### src/rtl/uart_boot_loader.sv
// uart_boot_loader
//   Receives a program image over the board UART and writes it word by word
//   into the single-port instruction BSRAM. boot_mode stays high, so the
//   top-level address mux selects this loader, until a frame with a valid
//   checksum has been written.
//
//   Frame: 0xA5, N (words, 0..255), N x {low byte, high byte}, CHK
//   CHK = 8-bit sum of the 2N data bytes.
//
// Ports
//   clk          system clock
//   rst_n        asynchronous active-low reset
//   uart_rx      8N1 serial input, idle high, asynchronous to clk
//   reload       one-cycle pulse; re-enters boot mode from RUN
//   mem_ce       BSRAM chip enable (always 1)
//   mem_wre      BSRAM write enable, one cycle per word
//   mem_ad       BSRAM address (word index, zero-extended)
//   mem_din      BSRAM write data {high byte, low byte}
//   boot_mode    1 while loading; top-level mux select
//   load_done    one-cycle pulse when a valid frame completes
//   err          sticky error flag (checksum or framing), cleared by a sync byte
//   rx_byte_cnt  count of bytes received, wraps at 256
//
// Handshake: the receiver issues byte_valid_q for exactly one cycle with the
// byte in shift_q; the frame FSM has no back-pressure and must consume it in
// that cycle. frm_err_q is a one-cycle pulse, never coincident with byte_valid_q.

module uart_boot_loader #(
    parameter int CLKS_PER_BIT = 234,
    parameter int ADDR_W       = 11,
    parameter int DATA_W       = 16
) (
    input  logic              clk,
    input  logic              rst_n,
    input  logic              uart_rx,
    input  logic              reload,
    output logic              mem_ce,
    output logic              mem_wre,
    output logic [ADDR_W-1:0] mem_ad,
    output logic [DATA_W-1:0] mem_din,
    output logic              boot_mode,
    output logic              load_done,
    output logic              err,
    output logic [7:0]        rx_byte_cnt
);

    localparam int CNT_W = $clog2(CLKS_PER_BIT);
    localparam logic [CNT_W-1:0] HALF = CNT_W'(CLKS_PER_BIT / 2);
    localparam logic [CNT_W-1:0] LAST = CNT_W'(CLKS_PER_BIT - 1);

    typedef enum logic [1:0] {R_IDLE, R_START, R_DATA, R_STOP} rx_state_t;
    typedef enum logic [2:0] {F_HUNT, F_LEN, F_LO, F_HI, F_WRITE, F_CHK, F_RUN} fr_state_t;

    // ---------------- receiver ----------------
    logic             rx_meta_q, rx_sync_q;
    rx_state_t        rx_state_q;
    logic [CNT_W-1:0] bit_cnt_q;
    logic [2:0]       bit_idx_q;
    logic [7:0]       shift_q;
    logic             byte_valid_q;
    logic             frm_err_q;
    logic [7:0]       byte_cnt_q;

    always_ff @(posedge clk or negedge rst_n) begin
        if (!rst_n) begin
            rx_meta_q    <= 1'b1;
            rx_sync_q    <= 1'b1;
            rx_state_q   <= R_IDLE;
            bit_cnt_q    <= '0;
            bit_idx_q    <= '0;
            shift_q      <= '0;
            byte_valid_q <= 1'b0;
            frm_err_q    <= 1'b0;
            byte_cnt_q   <= '0;
        end else begin
            rx_meta_q    <= uart_rx;
            rx_sync_q    <= rx_meta_q;
            byte_valid_q <= 1'b0;
            frm_err_q    <= 1'b0;
            case (rx_state_q)
                R_IDLE: begin
                    if (!rx_sync_q) begin
                        rx_state_q <= R_START;
                        bit_cnt_q  <= '0;
                    end
                end
                R_START: begin
                    // Re-check the line at mid start bit to reject glitches.
                    if (bit_cnt_q == HALF) begin
                        bit_cnt_q  <= '0;
                        bit_idx_q  <= '0;
                        rx_state_q <= rx_sync_q ? R_IDLE : R_DATA;
                    end else begin
                        bit_cnt_q <= bit_cnt_q + 1'b1;
                    end
                end
                R_DATA: begin
                    if (bit_cnt_q == LAST) begin
                        bit_cnt_q <= '0;
                        shift_q   <= {rx_sync_q, shift_q[7:1]};
                        bit_idx_q <= bit_idx_q + 3'd1;
                        if (bit_idx_q == 3'd7) rx_state_q <= R_STOP;
                    end else begin
                        bit_cnt_q <= bit_cnt_q + 1'b1;
                    end
                end
                R_STOP: begin
                    // Leave at mid stop bit so a back-to-back start edge is seen.
                    if (bit_cnt_q == LAST) begin
                        bit_cnt_q  <= '0;
                        rx_state_q <= R_IDLE;
                        if (rx_sync_q) begin
                            byte_valid_q <= 1'b1;
                            byte_cnt_q   <= byte_cnt_q + 8'd1;
                        end else begin
                            frm_err_q <= 1'b1;
                        end
                    end else begin
                        bit_cnt_q <= bit_cnt_q + 1'b1;
                    end
                end
                default: rx_state_q <= R_IDLE;
            endcase
        end
    end

    // ---------------- frame parser ----------------
    fr_state_t         fr_state_q;
    logic [7:0]        len_q, idx_q, sum_q, lo_q;
    logic              mem_wre_q, boot_q, done_q, err_q;
    logic [ADDR_W-1:0] mem_ad_q;
    logic [DATA_W-1:0] mem_din_q;

    always_ff @(posedge clk or negedge rst_n) begin
        if (!rst_n) begin
            fr_state_q <= F_HUNT;
            len_q      <= '0;
            idx_q      <= '0;
            sum_q      <= '0;
            lo_q       <= '0;
            mem_wre_q  <= 1'b0;
            mem_ad_q   <= '0;
            mem_din_q  <= '0;
            boot_q     <= 1'b1;
            done_q     <= 1'b0;
            err_q      <= 1'b0;
        end else begin
            mem_wre_q <= 1'b0;
            done_q    <= 1'b0;
            if (frm_err_q) begin
                // A framing error aborts a load in progress; once running,
                // the program memory is live and must not be reopened.
                err_q <= 1'b1;
                if (fr_state_q != F_RUN) fr_state_q <= F_HUNT;
            end else begin
                case (fr_state_q)
                    F_HUNT: begin
                        if (byte_valid_q && shift_q == 8'hA5) begin
                            fr_state_q <= F_LEN;
                            err_q      <= 1'b0;
                        end
                    end
                    F_LEN: begin
                        if (byte_valid_q) begin
                            len_q      <= shift_q;
                            idx_q      <= '0;
                            sum_q      <= '0;
                            fr_state_q <= (shift_q == 8'd0) ? F_CHK : F_LO;
                        end
                    end
                    F_LO: begin
                        if (byte_valid_q) begin
                            lo_q       <= shift_q;
                            sum_q      <= sum_q + shift_q;
                            fr_state_q <= F_HI;
                        end
                    end
                    F_HI: begin
                        // Write strobe goes out in the WRITE cycle itself.
                        if (byte_valid_q) begin
                            sum_q      <= sum_q + shift_q;
                            mem_wre_q  <= 1'b1;
                            mem_ad_q   <= ADDR_W'(idx_q);
                            mem_din_q  <= DATA_W'({shift_q, lo_q});
                            fr_state_q <= F_WRITE;
                        end
                    end
                    F_WRITE: begin
                        idx_q      <= idx_q + 8'd1;
                        fr_state_q <= ({1'b0, idx_q} + 9'd1 == {1'b0, len_q}) ? F_CHK : F_LO;
                    end
                    F_CHK: begin
                        if (byte_valid_q) begin
                            if (shift_q == sum_q) begin
                                fr_state_q <= F_RUN;
                                boot_q     <= 1'b0;
                                done_q     <= 1'b1;
                            end else begin
                                fr_state_q <= F_HUNT;
                                err_q      <= 1'b1;
                            end
                        end
                    end
                    F_RUN: begin
                        if (reload) begin
                            fr_state_q <= F_HUNT;
                            boot_q     <= 1'b1;
                            mem_ad_q   <= '0;
                        end
                    end
                    default: fr_state_q <= F_HUNT;
                endcase
            end
        end
    end

    assign mem_ce      = 1'b1;
    assign mem_wre     = mem_wre_q;
    assign mem_ad      = mem_ad_q;
    assign mem_din     = mem_din_q;
    assign boot_mode   = boot_q;
    assign load_done   = done_q;
    assign err         = err_q;
    assign rx_byte_cnt = byte_cnt_q;

endmodule

### config.mk
export PLATFORM = asap7
export DESIGN_NAME = uart_boot_loader
export DESIGN_NICKNAME = d
export VERILOG_FILES = /design/src/rtl/uart_boot_loader.sv
export SDC_FILE = /design/constraint.sdc
export NUM_CORES = 1
export LEC_CHECK = 0
export ABC_AREA = 0
export ABC_CLOCK_PERIOD_IN_PS = 400
export BUFFER_PORTS_ARGS = -buffer_cell BUFx4_ASAP7_75t_R
export CAP_MARGIN = 20
export CORE_UTILIZATION = 45
export CORNER = BC
export CTS_CLUSTER_SIZE = 24
export DETAILED_ROUTE_END_ITERATION = 16
export SYNTH_ARGS = -nofsm -noshare
export SYNTH_HDL_FRONTEND = slang
export SYNTH_SLANG_ARGS = --single-unit
export TNS_END_PERCENT = 1
### constraint.sdc
# times in ps, capacitances in fF
create_clock -name clk -period 400 [get_ports clk]
set_clock_uncertainty 5 [all_clocks]
set_input_delay 20 -clock clk [delete_from_list [all_inputs] [get_ports clk]]
set_output_delay 20 -clock clk [all_outputs]
set_load 2 [all_outputs]
== Word-level counts from Yosys, hierarchy flattened ==
Index checks and enable logic that the tools add are counted.
Storage, ports and cells
  register bits: 99
  latch bits: 0
  RAM bits: 0
  memory bits (read-only): 0
  output and inout bits: 40
  memories kept: 0
Operators by class
  add/subtract/negate cells: 6
  multiply operators: 0
  div/mod/pow operators: 0
  order comparisons: 0
  eq/ne operators: 35
  shift-type cells: 0
  muxes and demuxes: 55
  bitwise logic cells: 1
  reduce and logical (&&, ||, !) cells: 25
Operators by type and width (count)
  2-to-1 mux 8 bit: 5
  2-to-1 mux 3 bit: 13
  case mux 8 bit (2 select lines): 2
  adder 8 x 1 -> 8 bit, second input constant: 3
  != test 3 bit, second input constant: 8
  case mux 8 bit (3 select lines): 1
  2-to-1 mux 11 bit: 2
  case mux 11 bit (2 select lines): 1
  case mux 3 bit (7 select lines): 1
  2-to-1 mux 1 bit: 20
  != test 2 bit, second input constant: 10
  AND reduction 3 bit: 6
  equality test 8 bit, second input constant: 2
  equality test 3 bit, second input constant: 4
  2-to-1 mux 2 bit: 6
  AND reduction 4 bit: 3
  AND reduction 5 bit: 2
  nonzero test 2 bit: 5
  adder 8 x 1 -> 9 bit, second input constant: 1
  equality test 9 x 8 -> 1 bit: 1
  adder 8 bit: 1
  equality test 8 x 7 -> 1 bit, second input constant: 1
  equality test 8 bit: 1
  logical NOT 8 bit: 1
  other kinds (17): 22

== Depth between registers and ports, before layout ==
Gate-level depths: netlist of run 1.
  depth after elaboration: 5
  gate-level depth with buffers: 12

== Least setup slack after synthesis of run 1 ==
OpenSTA, ideal clock, no wires.
  path type: register to register
  start: reg shift_q[0]
  end: reg sum_q[7]
  library setup time: 14.7 ps
  data arrival time: 286.0 ps
  required time: 380.3 ps
  setup slack: 94.3 ps
  stages on the path, launching flop included: 13
  buffers on the path: 0
  cell sequence: DFFASRHQNx1 OR2x2 MAJx2 MAJx2 INVx1 FAx1 INVx1 FAx1 MAJx2 MAJx2 XOR2x2 AND5x1 AO21x1
Between the ends
  cells in the longest elaborated chain, start to end: 3
Ends and longest elaborated chain
  start, declared: RTL line 59  | logic [7:0] shift_q;
  start signal, assigned: RTL line 100  | shift_q <= {rx_sync_q, shift_q[7:1]};
  adder 8 bit: RTL line 174, 181
  2-to-1 mux 8 bit: RTL line 172, 180
  case mux 8 bit (2 select lines): RTL line 156  | case (fr_state_q)
  end signal, assigned: RTL line 174  | sum_q <= sum_q + shift_q;
  end signal, assigned: RTL line 181  | sum_q <= sum_q + shift_q;
  end, declared: RTL line 129  | logic [7:0] len_q, idx_q, sum_q, lo_q;
Every way passes these cells. The select of a mux whose other input is x is not followed.
A chain may end at the register's enable or synchronous reset.

== Worst setup path after layout of run 1 ==
Same ends and word-level chain as after synthesis.

==> metrics, run 1 <==
crit path kind reg2reg; Slew @ Worst Pin ~140 ps; RSZ-0062 raised after global routing false; most common cell after layout, fill and taps aside TIEHIx1; postcts setup bufs 0; clock sinks between 90 and 100; FILL cells about 880; n_diodes 0; Pins Over Slew Limit 0; drt pass-1 iters 3; register area share after synthesis 47.7%; DR WL/cell about 1.8 µm; Final HPWL DP 1000 µm; Register Area approximately 36 µm²; Starting Density between 40% and 50%; Tmin final 320 ps; Final WS setup between 80 and 90 ps; Place WS around 84 ps; ys async rst share 100%; Post-route DRC 0; Synthesis Warnings 1; global-route wire length before repair about 2300 µm; most used cell, CP MAJx2; worst r2r path cells 12; post-synth design cell area approximately 76 µm²; GRT Residual Overflow 0; ys flop type DFFASRHQNx1; chip height 15.0 µm; Overall Global Routing Usage between 7 and 8%; maximum clock insertion buffer count 2; commonest non-fill, non-tap cells in the layout TIEHIx1 (97), DFFASRHQNx1 (96), INVx1 (79); DRT iter0 DRCs around 130; Yosys cell types 35; Req. time, crit path roughly 430 ps; CP Launch Type register; CTS root buf BUFx4; die area around 230 µm²; area grow syn2layout 15.1%; final WL roughly 1400 µm; slowest cell delay on critical path just under 60 ps; post-synthesis cell count roughly 530; Boundary Pins 44; detailed-route via count 5000; max-cap violation count 0; largest net degree at the start of global routing 45; Setup TNS 0 ps; Num CTS Buffers 9; Clock Pin Slew Worst Setup and Hold Paths between 20 and 25 ps; cts repair resizes 0; die width 15.0 µm; slowest stage cell on the critical path DFFASRHQNx1; Hold Path Class in2async; CTS tree built; status completed; Power per Cell Area roughly 5100 mW/mm²; Vias/cell around 6.6; Lkg Pwr between 0.04 and 0.05 µW; layout cell share with drive strength beyond 1 a little over a quarter; CP Cell Sequence OR2x2, MAJx2, MAJx2, INVx1, FAx1, INVx1, FAx1, MAJx2, MAJx2, XOR2x2, AND5x1, AO21x1; Multi-input gate area 34.0 µm²; Routed Antenna Nets 0; gpl congestion 0.559; H-tree levels 3; # setup viols final 0; #FFs+latches synth 96; Worst-Skew Late Latency 48 ps; Peak VDD IR 2.71 mV; f_max ~3100 MHz; port bufs 39; core area 164 µm²; nets@finish around 670; Hold Violations, Final 0; Max transition margin between 50% and 60%; syn_area_per_cell ~0.14 µm²; CP Capture Type register; vias in the first global route approximately 4800; row count 47; Worst Path Arrival around 350 ps; peak fanout along the critical path 6; Final Cycle Share between 70 and 80%
synthesized netlist by cell type (all sizes together), types with 2 or more instances:
cell	count	area [µm²]
XNOR2	25	4.04
MAJ	4	0.525
AND3	21	1.84
OR5	6	0.700
BUF	30	2.19
AO221	2	0.292
OR2	8	0.700
AND4	12	1.22
AO21	30	2.62
DFFASRHQN	96	36.4
OA211	2	0.233
OR3	18	1.57
INV	80	3.51
OA21	43	4.39
AND5	5	0.583
AND2	23	2.01
OAI21	10	1.17
XOR2	4	0.642
OR4	12	1.22
OAI22	2	0.292
NOR2	22	1.92
AO32	4	0.467
NAND3	3	0.481
NAND2	41	3.59
AOI21	14	1.63
NOR3	2	0.321
FA	4	0.816
cell families (layout without fill, tap and decap cells):
logic type	Yosys count	in the layout	share of synthesized area, %
other	2	100	0.115
DFF	96	96	47.7
buffers and inverters	110	144	7.48
xor gates and xnor gates	29	29	6.14
and+or+nand+nor	173	173	21.2
adders and majority gates	8	8	1.76
AOI/OAI and AO/OA	111	111	15.6
metal layers:
metal	wire length, µm	GRT usage [%]	up-vias
M2	534	17.8	2854
M4	90	1.69	38
M1	-	-	1883
M3	717	16.2	225
M7	0	0	-
M5	35	2.28	0
M6	0	0	0
sequential cells by signal, summed over array words and instances (netlist names), 2 cells and up:
name         count
fr_state_q       3
rx_state_q       2
len_q            8
rx_byte_cnt      8
mem_din         16
bit_cnt_q        8
sum_q            8
idx_q            8
bit_idx_q        3
mem_ad           8
shift_q          8
lo_q             8
final cells by class:
class	instances	area share (%)
Multi-Input combinational cell	321	38.8
Timing Repair Buffer	49	5.42
Tap cell	94	3.12
Sequential cell	96	41.5
Inverter	80	4.01
Clock inverter	1	0.0997
Tie cell	100	4.99
Clock buffer	14	2.06
what timing repair did:
| action | 4_1_cts | 5_1_grt |
|---|---|---|
| hold endpoints to repair | 59 | 0 |
| hold buffers | 7 | 0 |
| setup endpoints to repair | 0 | 0 |
metrics by stage:
step	total power (µW)	util, %	cells	hold slack [ps]	cell area [µm²]
after global placement	224	51.9	733	21.4	85.3
after detailed placement	224	51.9	733	21.3	85.3
final	451	53.3	755	0.382	87.7
after global routing	466	53.3	755	1.65	87.7
after CTS	455	53.3	755	1.41	87.7
after floorplan	216	-	627	-10.8	80.5
power breakdown:
| part | switching, µW | internal [µW] |
|---|---|---|
| clock network | 118 | 115 |
| registers | 0.207 | 199 |
| logic | 17.2 | 2.49 |
worst max-delay path, delay by kind of cell, from the launching register on:
| kind | cells | cell delay (ps) |
|---|---|---|
| and+or+nand+nor | 2 | 56 |
| xor gates and xnor gates | 1 | 26 |
| buffers and inverters | 2 | 22 |
| AOI/OAI and AO/OA | 1 | 12 |
| adders and majority gates | 6 | 125 |
| DFF | 1 | 59 |
final timing paths:
path                                   startpoint                  endpoint  slack [ps]
max in group asynchronous                   rst_n  bit_idx_q[2]$_DFFE_PN0P_         305
setup / recovery           shift_q[0]$_DFFE_PN0P_      sum_q[7]$_DFFE_PN0P_          80
hold / removal                              rst_n      len_q[2]$_DFFE_PN0P_         0.4
hold reg to reg               rx_meta_q$_DFF_PN1_       rx_sync_q$_DFF_PN1_          24
setup reg to reg           shift_q[0]$_DFFE_PN0P_      sum_q[7]$_DFFE_PN0P_          80
min in group clk                          uart_rx       rx_meta_q$_DFF_PN1_           5
No activity file was read; power rests on OpenSTA's default activity.
==> run 2: changes to the inputs <==
--- a/config.mk
+++ b/config.mk
@@ -6,7 +6,7 @@
 export NUM_CORES = 1
 export LEC_CHECK = 0
 export ABC_AREA = 0
-export ABC_CLOCK_PERIOD_IN_PS = 400
+export ABC_CLOCK_PERIOD_IN_PS = 320
 export BUFFER_PORTS_ARGS = -buffer_cell BUFx4_ASAP7_75t_R
 export CAP_MARGIN = 20
 export CORE_UTILIZATION = 45
==> constraint.sdc (replaced) <==
# times in ps, capacitances in fF
create_clock -name clk -period 320 [get_ports clk]
set_clock_uncertainty 5 [all_clocks]
set_input_delay 16 -clock clk [delete_from_list [all_inputs] [get_ports clk]]
set_output_delay 16 -clock clk [all_outputs]
set_load 2 [all_outputs]
==> metrics, run 2 (synthesis results as in run 1) <==
area grow syn2layout 16.8%; detailed-route via count between 5000 and 6000; Max transition margin approximately 51%; Tmin final between 200 and 300 ps; Clock Pin Slew Worst Setup and Hold Paths 23 ps; CP Launch Type register; slowest cell delay on critical path about 45 ps; commonest non-fill, non-tap cells in the layout TIEHIx1 (97), DFFASRHQNx1 (96), INVx1 (79); CP Cell Sequence OR2x2, MAJx2, MAJx2, INVx1, FAx1, INVx1, FAx1, MAJx2, MAJx2, XOR2x2, AND5x1, AO21x1; Reg2Reg Setup Slack slightly above 20 ps; Overall Global Routing Usage about 8.1%; max FFs per register 16; maximum clock insertion buffer count 2; DRT iter0 DRCs 80; gpl congestion 0.552; Req. time, crit path between 300 and 400 ps; CTS tree built; status completed; port bufs 39; worst reg2reg startpoint sum_q[0]$_DFFE_PN0P_; Worst-Skew Late Latency about 50 ps; f_max between 3000 and 4000 MHz; Pins Over Slew Limit 0; global-route wire length before repair between 2000 and 2500 µm; Starting Density a little under half; Boundary Pins 44; CTS root buf BUFx4; CP Capture Type register; postcts setup bufs 0; Num CTS Buffers 9; Final Cycle Share 93.6%; FILL cells approximately 900; Routed Antenna Nets 0; layout cell share with drive strength beyond 1 27.9%; Bufs and invs on worst path 2; Peak VDD IR ~2.3 mV; most common cell after layout, fill and taps aside TIEHIx1; die width 15.0 µm; Hold Violations, Final 0; H-tree levels 3; row count between 40 and 50; final WL 1450 µm; Final Util between 50% and 60%; vias in the first global route around 4800; dpl cells approximately 740; most used cell, CP MAJx2; Slew @ Worst Pin around 160 ps; RSZ-0062 raised after global routing false; die area around 230 µm²; Worst path depth 12; core area ~160 µm²; worst r2r path cells 12; GRT Residual Overflow 0; Vias/cell between 6 and 7; chip height roughly 15 µm; placed inst area roughly 86 µm²; reg2reg end sum_q[7]$_DFFE_PN0P_; largest net degree at the start of global routing 50; # setup viols final 0; Final HPWL DP between 1000 and 1500 µm; Power per Cell Area about 6200 mW/mm²; clock sinks 96; drt pass-1 iters 4; Setup TNS 0 ps; Final Non-Filler Cells slightly below 800; max-cap violation count 0; Post-route DRC 0; cts repair resizes 0; crit path kind reg2reg; Worst Path Arrival ~330 ps; hold buffers post-CTS 11; n_diodes 0; Lkg Pwr around 0.048 µW; Hold Path Class in2async; slowest stage cell on the critical path DFFASRHQNx1; nets@finish 680; peak fanout along the critical path 2; DR WL/cell between 1.5 and 2 µm; post-route cell area about 90 µm²; Largest delay share family, worst path adder cells
## run 2: worst max-delay path by stage
stage | end | slack (ps) | from
after CTS | sum_q[7]$_DFFE_PN0P_ | 20 | sum_q[0]$_DFFE_PN0P_
final | sum_q[7]$_DFFE_PN0P_ | 20 | sum_q[0]$_DFFE_PN0P_
after floorplan | sum_q[7]$_DFFE_PN0P_ | 14 | shift_q[0]$_DFFE_PN0P_
after global routing | sum_q[7]$_DFFE_PN0P_ | 13 | sum_q[0]$_DFFE_PN0P_
after detailed placement | sum_q[7]$_DFFE_PN0P_ | 24 | sum_q[0]$_DFFE_PN0P_
after global placement | sum_q[7]$_DFFE_PN0P_ | 26 | sum_q[0]$_DFFE_PN0P_
## run 2: metal layers
layer / track usage, % / routed length, µm
M6: 0 / 0
M5: 2.68 / 43
M4: 1.64 / 81
M7: 0 / 0
M2: 18.3 / 568
M3: 16.8 / 756
## run 2: power breakdown
group	switching (µW)	leakage, µW	total, µW	internal (µW)
clock network	164	0.00140	277	113
registers	0.279	0.00966	248	248
logic	22.5	0.0366	26.9	4.40
total	187	0.0477	553	366
## run 2: area by class of cell
type                       count  area, µm²  share of cell area (%)
sequential                    96       36.4                    40.9
multi-input combinational    321       34.0                    38.2
timing repair buffer          64       5.99                    6.73
tie                          100       4.37                    4.91
inverter                      80       3.51                    3.95
tap                           94       2.74                    3.08
clock buffer                  11       1.33                    1.49
clock inverter                 5      0.656                   0.737
## run 2: worst reg2reg max path: stages (launching register included)
cell and delay (ps):
DFFASRHQNx1 45, OR2x2 23, MAJx2 21, MAJx2 19, INVx1 9, FAx1 13
INVx1 13, FAx1 24, MAJx2 27, MAJx2 20, XOR2x2 26, AND5x1 30
AO21x1 12
## run 2: stage by stage
stage	hold WS, ps	setup slack, ps	power, µW
final	8.45	20.4	553
after global routing	7.64	13.5	573
after CTS	0.130	20.4	556
after detailed placement	17.3	23.9	280
after global placement	17.3	25.6	280
after floorplan	-14.8	14.3	270
==> run 3: changes to the inputs <==
--- a/config.mk
+++ b/config.mk
@@ -13,6 +13,7 @@
 export CORNER = BC
 export CTS_CLUSTER_SIZE = 24
 export DETAILED_ROUTE_END_ITERATION = 16
+export REMOVE_ABC_BUFFERS = 1
 export SYNTH_ARGS = -nofsm -noshare
 export SYNTH_HDL_FRONTEND = slang
 export SYNTH_SLANG_ARGS = --single-unit
==> metrics, run 3 (synthesis results as in run 1) <==
Slew @ Worst Pin roughly 170 ps; peak fanout along the critical path 2; # setup viols final 0; Final HPWL DP between 900 and 1000 µm; Worst-Skew Late Latency about 50 ps; maximum clock insertion buffer count 2; layout cell share with drive strength beyond 1 between 20% and 30%; RSZ-0062 raised after global routing false; crit path kind reg2reg; placed inst area 86.1 µm²; vias in the first global route roughly 4700; max-cap violation count 0; Overall Global Routing Usage under 10%; clock sinks 96; DRT iter0 DRCs ~110; Tmin final ~300 ps; status completed; nets@finish 674; FILL cells slightly below 900; Hold Violations, Final 0; final WL around 1400 µm; detailed-route via count about 5100; Vias/cell 6.65; row count 47; most common cell after layout, fill and taps aside TIEHIx1; die area roughly 230 µm²; Lkg Pwr approximately 0.047 µW; f_max about 3300 MHz; Starting Density between 40% and 50%; Final Cycle Share 93.5%; Pwr Total 553 µW; Pins Over Slew Limit 0; GRT Residual Overflow 0; Hold Path Class in2async; gpl congestion just under 0.6; Final Non-Filler Cells about 770; Peak VDD IR about 2.7 mV; n_diodes 0; Clock Pin Slew Worst Setup and Hold Paths about 22 ps; CTS root buf BUFx4; CTS tree built; Req. time, crit path between 300 and 400 ps; DR WL/cell around 1.8 µm; Boundary Pins 44; area grow syn2layout 16.0%; Worst Path Arrival about 330 ps; Setup TNS 0 ps; chip height 15.0 µm; port bufs 39; die width ~15 µm; max FFs per register 16; H-tree levels 3; core area between 150 and 200 µm²; Num CTS Buffers 9; drt pass-1 iters 6; commonest non-fill, non-tap cells in the layout TIEHIx1 (97), DFFASRHQNx1 (96), INVx1 (79); Power per Cell Area around 6300 mW/mm²; CP Launch Type register; Max transition margin between 40% and 50%; largest net degree at the start of global routing 80; Routed Antenna Nets 0; post-route cell area between 80 and 90 µm²; CP Capture Type register; global-route wire length before repair about 2300 µm; Post-route DRC 0; dpl cells 741
## run 3: cell count changes in the layout (fill, tap and decap cells not counted), sizes merged
cell	before	now
BUF	75	71
CKINVDC	1	0
INV	84	83
## run 3: through the flow
stage          util [%]  setup slack [ps]  hold slack [ps]
2_1_floorplan         -              12.7            -14.8
3_3_place_gp       52.3              25.8             17.3
3_5_place_dp       52.3              22.6             17.3
4_1_cts            53.7              20.0            0.464
5_1_grt            53.8              15.4             9.24
6_report           53.8              20.9             7.92
## run 3: timing repair
action                    4_1_cts  5_1_grt
gates resized for setup         0        0
setup buffers                   0        0
hold endpoints to repair       64        3
hold buffers                    6        2
## run 3: layer usage
metal,global-route usage (%),part of all wire [%],routed length [µm]
M2,17.2,39,540
M3,15.8,52,708
M4,2.30,6.0,82
M5,1.99,2.6,36
M6,0,0,0
M7,0,0,0
## run 3: area by class of cell
type / count / area [µm²] / area share, %
flip-flops and latches: 96 / 36.4 / 41.1
clock buffers: 13 / 1.53 / 1.73
tie cells: 100 / 4.37 / 4.94
repair buffers: 58 / 5.58 / 6.31
inverters: 80 / 3.51 / 3.97
clock inverters: 3 / 0.277 / 0.313
multi-input cells: 321 / 34.0 / 38.5
well taps: 94 / 2.74 / 3.10
## run 3: power breakdown
part	internal [µW]	leakage [µW]	switching (µW)
clock	124	0.00144	155
sequential	248	0.00966	0.287
combinational	3.60	0.0363	21.6
total	376	0.0474	177
## run 3: critical path, cell delays in order (launching register included)
cell         delay (ps)
DFFASRHQNx1          45
OR2x2                23
MAJx2                21
MAJx2                19
INVx1                 9
FAx1                 13
INVx1                13
FAx1                 23
MAJx2                27
MAJx2                20
XOR2x2               26
AND5x1               30
AO21x1               13
## run 3: worst paths after layout
path | to | slack [ps] | start | cells past startpoint
max reg2reg | sum_q[7]$_DFFE_PN0P_ | 21 | sum_q[0]$_DFFE_PN0P_ | 12
min in group clk | rx_meta_q$_DFF_PN1_ | 12 | uart_rx | 5
max | sum_q[7]$_DFFE_PN0P_ | 21 | sum_q[0]$_DFFE_PN0P_ | 12
min | mem_wre$_DFF_PN0_ | 8 | rst_n | 3
min reg2reg | rx_sync_q$_DFF_PN1_ | 28 | rx_meta_q$_DFF_PN1_ | 1
max in group asynchronous | rx_sync_q$_DFF_PN1_ | 221 | rst_n | 3
